<file path="config.mk">
export PLATFORM = asap7
export DESIGN_NAME = fp_log_iter
export DESIGN_NICKNAME = d
export VERILOG_FILES = /design/src/rtl/fp_log_iter.sv
export SDC_FILE = /design/constraint.sdc
export NUM_CORES = 2
export LEC_CHECK = 0
export BUFFER_PORTS_ARGS = -buffer_cell BUFx2_ASAP7_75t_R
export CELL_PAD_IN_SITES_DETAIL_PLACEMENT = 1
export CELL_PAD_IN_SITES_GLOBAL_PLACEMENT = 1
export CORE_MARGIN = 2.5
export CORE_UTILIZATION = 55
export CORNER = BC
export CTS_CLUSTER_DIAMETER = 50
export DETAILED_ROUTE_END_ITERATION = 8
export PLACE_DENSITY_LB_ADDON = 0.05
export SLEW_MARGIN = 20
export SYNTH_ARGS = -nofsm -noshare
export SYNTH_HDL_FRONTEND = slang
export SYNTH_SLANG_ARGS = --single-unit
export TNS_END_PERCENT = 5
</file>
<file path="constraint.sdc">
# times in ps, capacitances in fF
create_clock -name clk -period 2880 [get_ports clk]
set_clock_uncertainty 15 [all_clocks]
set_input_delay 576 -clock clk [delete_from_list [all_inputs] [get_ports clk]]
set_output_delay 576 -clock clk [all_outputs]
set_load 2 [all_outputs]
</file>
<file path="src/rtl/fp_log_iter.sv">
// fp_log_iter: multi-cycle binary32 log2, one fraction bit per cycle by mantissa squaring.
// Define FP_LOG_BASE_SEL_EN to add the SCALE stage that rescales the result to ln or log10.
module fp_log_iter #(
  parameter int FRAC_BITS = 24,
  parameter int MW        = 32
) (
  input  logic        clk,
  input  logic        rst,
  input  logic        in_valid,
  output logic        in_ready,
  input  logic [31:0] in_x,
  input  logic [1:0]  in_mode,
  output logic        out_valid,
  input  logic        out_ready,
  output logic [31:0] out_y,
  output logic [1:0]  out_flags
);
  localparam int RW = 9 + FRAC_BITS;
  localparam int CW = $clog2(FRAC_BITS + 1);
`ifdef FP_LOG_BASE_SEL_EN
  localparam int PW = RW + 32;
  localparam int PF = FRAC_BITS + 32;
`else
  localparam int PW = RW;
  localparam int PF = FRAC_BITS;
`endif
  localparam int NW = PW + 26;
  localparam int KW = $clog2(PW) + 1;

  typedef enum logic [2:0] {IDLE, NORM, ITER, SCALE, PACK, DONE} state_e;

  state_e            state_q, state_d;
  logic [30:0]       x_q, x_d;
  logic signed [8:0] e_q, e_d;
  logic [MW-1:0]     m_q, m_d;
  logic [FRAC_BITS-1:0] f_q, f_d;
  logic [CW-1:0]     cnt_q, cnt_d;
  logic [31:0]       y_q, y_d;
  logic [1:0]        fl_q, fl_d;
  logic              rdy_q, rdy_d;
  logic              vld_q, vld_d;
`ifdef FP_LOG_BASE_SEL_EN
  logic [1:0]        mode_q, mode_d;
  logic [PW-1:0]     p_q, p_d;
  logic [PW-1:0]     c_w;
`else
  logic              unused_mode;
  assign unused_mode = ^in_mode;
`endif

  logic        is_zero, is_nan, is_inf, special;
  logic [31:0] sp_y;
  logic [1:0]  sp_fl;

  assign is_zero = in_x[30:0] == 31'd0;
  assign is_nan  = (in_x[30:23] == 8'hFF) && (in_x[22:0] != 23'd0);
  assign is_inf  = (in_x[30:23] == 8'hFF) && (in_x[22:0] == 23'd0);

  always_comb begin
    sp_y    = 32'h0;
    sp_fl   = 2'b00;
    special = 1'b1;
    if (is_zero) begin
      sp_y  = 32'hFF80_0000;
      sp_fl = 2'b01;
    end else if (is_nan) begin
      sp_y  = 32'h7FC0_0000;
      sp_fl = {~in_x[22], 1'b0};
    end else if (in_x[31]) begin
      sp_y  = 32'h7FC0_0000;
      sp_fl = 2'b10;
    end else if (is_inf) begin
      sp_y  = 32'h7F80_0000;
    end else if (in_x != 32'h3F80_0000) begin
      special = 1'b0;
    end
  end

  // Subnormals: shift the leading one out so m is again 1.frac
  logic [4:0]        lz;
  logic signed [8:0] n_e;
  logic [22:0]       n_f;

  always_comb begin
    lz = 5'd0;
    for (int i = 0; i < 23; i++)
      if (x_q[i]) lz = 5'(22 - i);
    if (x_q[30:23] == 8'd0) begin
      n_e = -9'sd127 - $signed({4'b0, lz});
      n_f = x_q[22:0] << (lz + 5'd1);
    end else begin
      n_e = $signed({1'b0, x_q[30:23]}) - 9'sd127;
      n_f = x_q[22:0];
    end
  end

  logic [2*MW-1:0] sq;
  logic            bit_i;
  logic [MW-1:0]   m_nx;
  logic            unused_sq;

  assign sq        = {{MW{1'b0}}, m_q} * {{MW{1'b0}}, m_q};
  assign bit_i     = sq[2*MW-1];
  assign m_nx      = bit_i ? sq[2*MW-1 -: MW] : sq[2*MW-2 -: MW];
  assign unused_sq = ^sq[MW-2:0];

  logic [RW-1:0] r, mag;
  logic          neg;

  assign r   = {e_q, f_q};
  assign neg = e_q[8];
  assign mag = neg ? -r : r;

`ifdef FP_LOG_BASE_SEL_EN
  // 2^32 acts as 1.0 in Q0.32 so log2 shares the product path
  always_comb begin
    case (mode_q)
      2'b01:   c_w = PW'(32'hB172_17F8);
      2'b10:   c_w = PW'(32'h4D10_4D42);
      default: c_w = PW'(33'h1_0000_0000);
    endcase
    p_d = PW'(mag) * c_w;
  end
`endif

  logic [PW-1:0] src;
  logic [KW-1:0] k;
  logic [NW-1:0] norm;
  logic [23:0]   sig;
  logic          gd, st;
  logic [24:0]   sig_r;
  logic [7:0]    be;
  logic [31:0]   y_pk;

  always_comb begin
`ifdef FP_LOG_BASE_SEL_EN
    src = p_q;
`else
    src = mag;
`endif
    k = '0;
    for (int i = 0; i < PW; i++)
      if (src[i]) k = KW'(i);
    norm  = {src, 26'd0} << (KW'(PW - 1) - k);
    sig   = norm[NW-1 -: 24];
    gd    = norm[NW-25];
    st    = |norm[NW-26:0];
    sig_r = {1'b0, sig} + 25'(gd & (st | sig[0]));
    be    = 8'(k) + 8'(127 - PF) + 8'(sig_r[24]);
    y_pk  = {neg, be, sig_r[24] ? sig_r[23:1] : sig_r[22:0]};
    if (src == '0) y_pk = 32'h0;
  end

  always_comb begin
    state_d = state_q;
    x_d     = x_q;
    e_d     = e_q;
    m_d     = m_q;
    f_d     = f_q;
    cnt_d   = cnt_q;
    y_d     = y_q;
    fl_d    = fl_q;
`ifdef FP_LOG_BASE_SEL_EN
    mode_d  = mode_q;
`endif
    case (state_q)
      IDLE: if (in_valid) begin
        if (special) begin
          y_d     = sp_y;
          fl_d    = sp_fl;
          state_d = DONE;
        end else begin
          x_d     = in_x[30:0];
`ifdef FP_LOG_BASE_SEL_EN
          mode_d  = in_mode;
`endif
          state_d = NORM;
        end
      end
      NORM: begin
        e_d     = n_e;
        m_d     = {1'b1, n_f, {(MW-24){1'b0}}};
        f_d     = '0;
        cnt_d   = '0;
        state_d = ITER;
      end
      ITER: begin
        m_d   = m_nx;
        f_d   = {f_q[FRAC_BITS-2:0], bit_i};
        cnt_d = cnt_q + CW'(1);
        if (cnt_q == CW'(FRAC_BITS - 1))
`ifdef FP_LOG_BASE_SEL_EN
          state_d = SCALE;
`else
          state_d = PACK;
`endif
      end
`ifdef FP_LOG_BASE_SEL_EN
      SCALE: state_d = PACK;
`endif
      PACK: begin
        y_d     = y_pk;
        fl_d    = 2'b00;
        state_d = DONE;
      end
      DONE: if (out_ready) state_d = IDLE;
      default: state_d = IDLE;
    endcase
    rdy_d = state_d == IDLE;
    vld_d = state_d == DONE;
  end

  always_ff @(posedge clk) begin
    if (rst) begin
      state_q <= IDLE;
      x_q     <= '0;
      e_q     <= '0;
      m_q     <= '0;
      f_q     <= '0;
      cnt_q   <= '0;
      y_q     <= '0;
      fl_q    <= '0;
      rdy_q   <= 1'b1;
      vld_q   <= 1'b0;
`ifdef FP_LOG_BASE_SEL_EN
      mode_q  <= '0;
      p_q     <= '0;
`endif
    end else begin
      state_q <= state_d;
      x_q     <= x_d;
      e_q     <= e_d;
      m_q     <= m_d;
      f_q     <= f_d;
      cnt_q   <= cnt_d;
      y_q     <= y_d;
      fl_q    <= fl_d;
      rdy_q   <= rdy_d;
      vld_q   <= vld_d;
`ifdef FP_LOG_BASE_SEL_EN
      mode_q  <= mode_d;
      if (state_q == SCALE) p_q <= p_d;
`endif
    end
  end

  assign in_ready  = rdy_q;
  assign out_valid = vld_q;
  assign out_y     = y_q;
  assign out_flags = fl_q;
endmodule

</file>
==> metrics <==
status=completed; share of cells above drive strength 1=35.9%; PostCTS Resize Cnt=0; Post-Syn Nets=5,779; Final ANT Viol Nets=0; R2R depth=32; Hold WC Path Type=flop to flop; Tot Pwr=1.06 mW; Commonest cells post-synth=INVx1, FAx1, NOR2x1; fmax=0.852 GHz; Clk Latency, worst-skew pair=66 ps; pwr/cell area=1800 mW/mm^2; router iterations before antenna repair=6; total grt overflow=0; DR DRC count=0; die width=37.6 um; Syn Inst Count=5,195; DR vias/cell=7.88; root buffer cell=BUFx8; DR iter-0 viols=910; Cells after DPL=5,329; Hold WS=21.0 ps; critical path startpoint category=flop; type of destination of the critical path=flop; top_reg_cell synth=DFFHQNx1; distinct cell type count of the synthesized netlist=47; synthesis-to-finish area growth=0.854%; Final nets=5,631; Crit path top cell by count=FAx1; htree depth=4; Placement Setup Slack=1714 ps; worst r2r src=m_q[5]; post-synthesis sequential area ratio=6.92%; Critical Path Source=m_q[5]; synthesized flop and latch total=139; Synth async-reset ratio=0%; Post-Syn Area=585 um^2; r2r setup slk=1706 ps; Clk pin slew, worst setup/hold paths=14 ps; vias in the first global route=40,800; Synth top area share=19.0%; io pins=74; Global Route Usage Sum=12.5%; peak supply drop=0.000761 V; Leakage Power=453 nW; WL final=15,000 um; setup ws final=1706 ps; FP Rows=120; RSZ-0062 raised after global routing=no; transition time of the tightest slew-check pin=208 ps; fin cells=5,361; Clock Path Buffers=2; pin count of the biggest net entering global routing=69; CTS sink cnt=139; die area=0.00142 mm^2; largest stage delay on the critical path=117 ps; CTS tree=built; final max-slew violation count=0; vias after detailed routing=42,200; Placer Congestion=0.616; chip height=37.6 um; Setup CP Type=flop to flop; setup TNS=0 ps; max-cap violations=0; first-pass GRT wire length=22,700 um; Area contributors post-synth=FAx1, XNOR2x2, INVx1; mean cell area of the mapped netlist=0.113 um^2; Critical Path Fanout Max=26; Tmin final=1174 ps; postcts setup bufs=0; wire per inst=2.80 um; slowest CP cell=DFFHQNx1; Post-CTS Hold Fix Bufs=0; count leader, synth=INVx1; hpwl dp=11,800 um; Port Buf Inserts=71; CP Capture Point=m_q[29]; Ys Warns=1; post-synth top area cell=FAx1; diode count=0; CP required=2914 ps; Worst R2R End=m_q[29]; Arr. time, crit path=1207 ps; Final Cycle Share=40.7%; initial core utilization=55.5%; floorplan core area=0.00106 mm^2; Hold Vio Cnt, Final=0; relative slew slack=34.9%; fillcell total=8,145; setup violators final=0; Num CTS Buffers=17
## how the worst min path moves through the flow
stage | endpoint | cells past startpoint | from | slack [ps]
finish | out_y[21] | 1 | out_y[21] | 21
global route | out_y[20] | 1 | out_y[20] | 22
CTS | out_y[20] | 1 | out_y[20] | 21
detailed placement | out_y[21] | 1 | out_y[21] | 21
global placement | out_y[19] | 1 | out_y[19] | 20
floorplan | out_y[19] | 1 | out_y[19] | 19
## stage by stage
stage,cell area [um^2],utilization [%]
2_1_floorplan,585,-
3_3_place_gp,582,55.2
3_5_place_dp,582,55.2
4_1_cts,590,56.0
5_1_grt,590,56.0
6_report,590,56.0
## final cells by class
cell class	instances	area (um^2)	area share, %
clock buffer	20	6.42	1.09
clock inverter	12	1.81	0.306
inverter	1081	47.3	8.01
multi-input combinational	3697	477	80.7
sequential	139	40.5	6.86
tap	301	8.78	1.49
timing repair buffer	111	8.97	1.52
## where the power goes
group / internal (mW) / total, mW / switching, mW / leakage [nW]
sequential: 0.0872 / 0.104 / 0.0171 / 22.7
clock: 0.0685 / 0.112 / 0.0436 / 7.67
combinational: 0.357 / 0.845 / 0.487 / 423
## flip-flops by register name, indices dropped and copies added (netlist names)
| signal | count |
|---|---|
| cnt_q | 5 |
| x_q | 31 |
| out_flags | 2 |
| f_q | 24 |
| out_valid | 1 |
| m_q | 32 |
| out_y | 31 |
| e_q | 9 |
| in_ready | 1 |
| state_q | 3 |
## layout by cell type (no fill, tap or decap), drive strengths merged, types with 18 or more instances in the layout
| master | synthesis | layout |
|---|---|---|
| AO32 | 48 | 48 |
| OAI21 | 59 | 59 |
| AO221 | 39 | 39 |
| DFFHQN | 139 | 139 |
| FA | 546 | 546 |
| OA21 | 153 | 153 |
| NAND2 | 148 | 148 |
| OA211 | 142 | 142 |
| MAJ | 243 | 243 |
| XOR2 | 193 | 193 |
| OR4 | 26 | 26 |
| AOI21 | 59 | 59 |
| INV | 1081 | 1091 |
| AND3 | 94 | 94 |
| OR2 | 143 | 143 |
| OA33 | 18 | 18 |
| AND2 | 240 | 240 |
| OR3 | 123 | 123 |
| NOR2 | 535 | 535 |
| AND4 | 40 | 40 |
| XNOR2 | 498 | 498 |
| AO21 | 189 | 189 |
| OAI22 | 34 | 34 |
| BUF | 278 | 131 |
## cells by family after synthesis
| kind of cell | share of synthesized area, % |
|---|---|
| fa+ha+maj | 24.5 |
| flops | 6.92 |
| buf+inv | 11.7 |
| compound gates | 16.7 |
| xor+xnor | 18.9 |
| simple gates | 21.3 |
## layer usage
metal	wire length [um]	global-route usage, %	vias up
M5	269	1.63	2
M1	-	-	14900
M7	0	0	-
M6	0	0	0
M4	1470	2.88	154
M3	8100	28.4	2158
M2	5190	27.0	25000
## critical path: cells and delay by family, from the launching register on
kind | cells | cell delay (ps)
DFF | 1 | 117
and+or+nand+nor | 8 | 321
buffers and inverters | 5 | 114
xor gates and xnor gates | 3 | 84
adders and majority gates | 7 | 281
AOI/OAI and AO/OA | 9 | 206
Power figures use the tool's default switching activity.
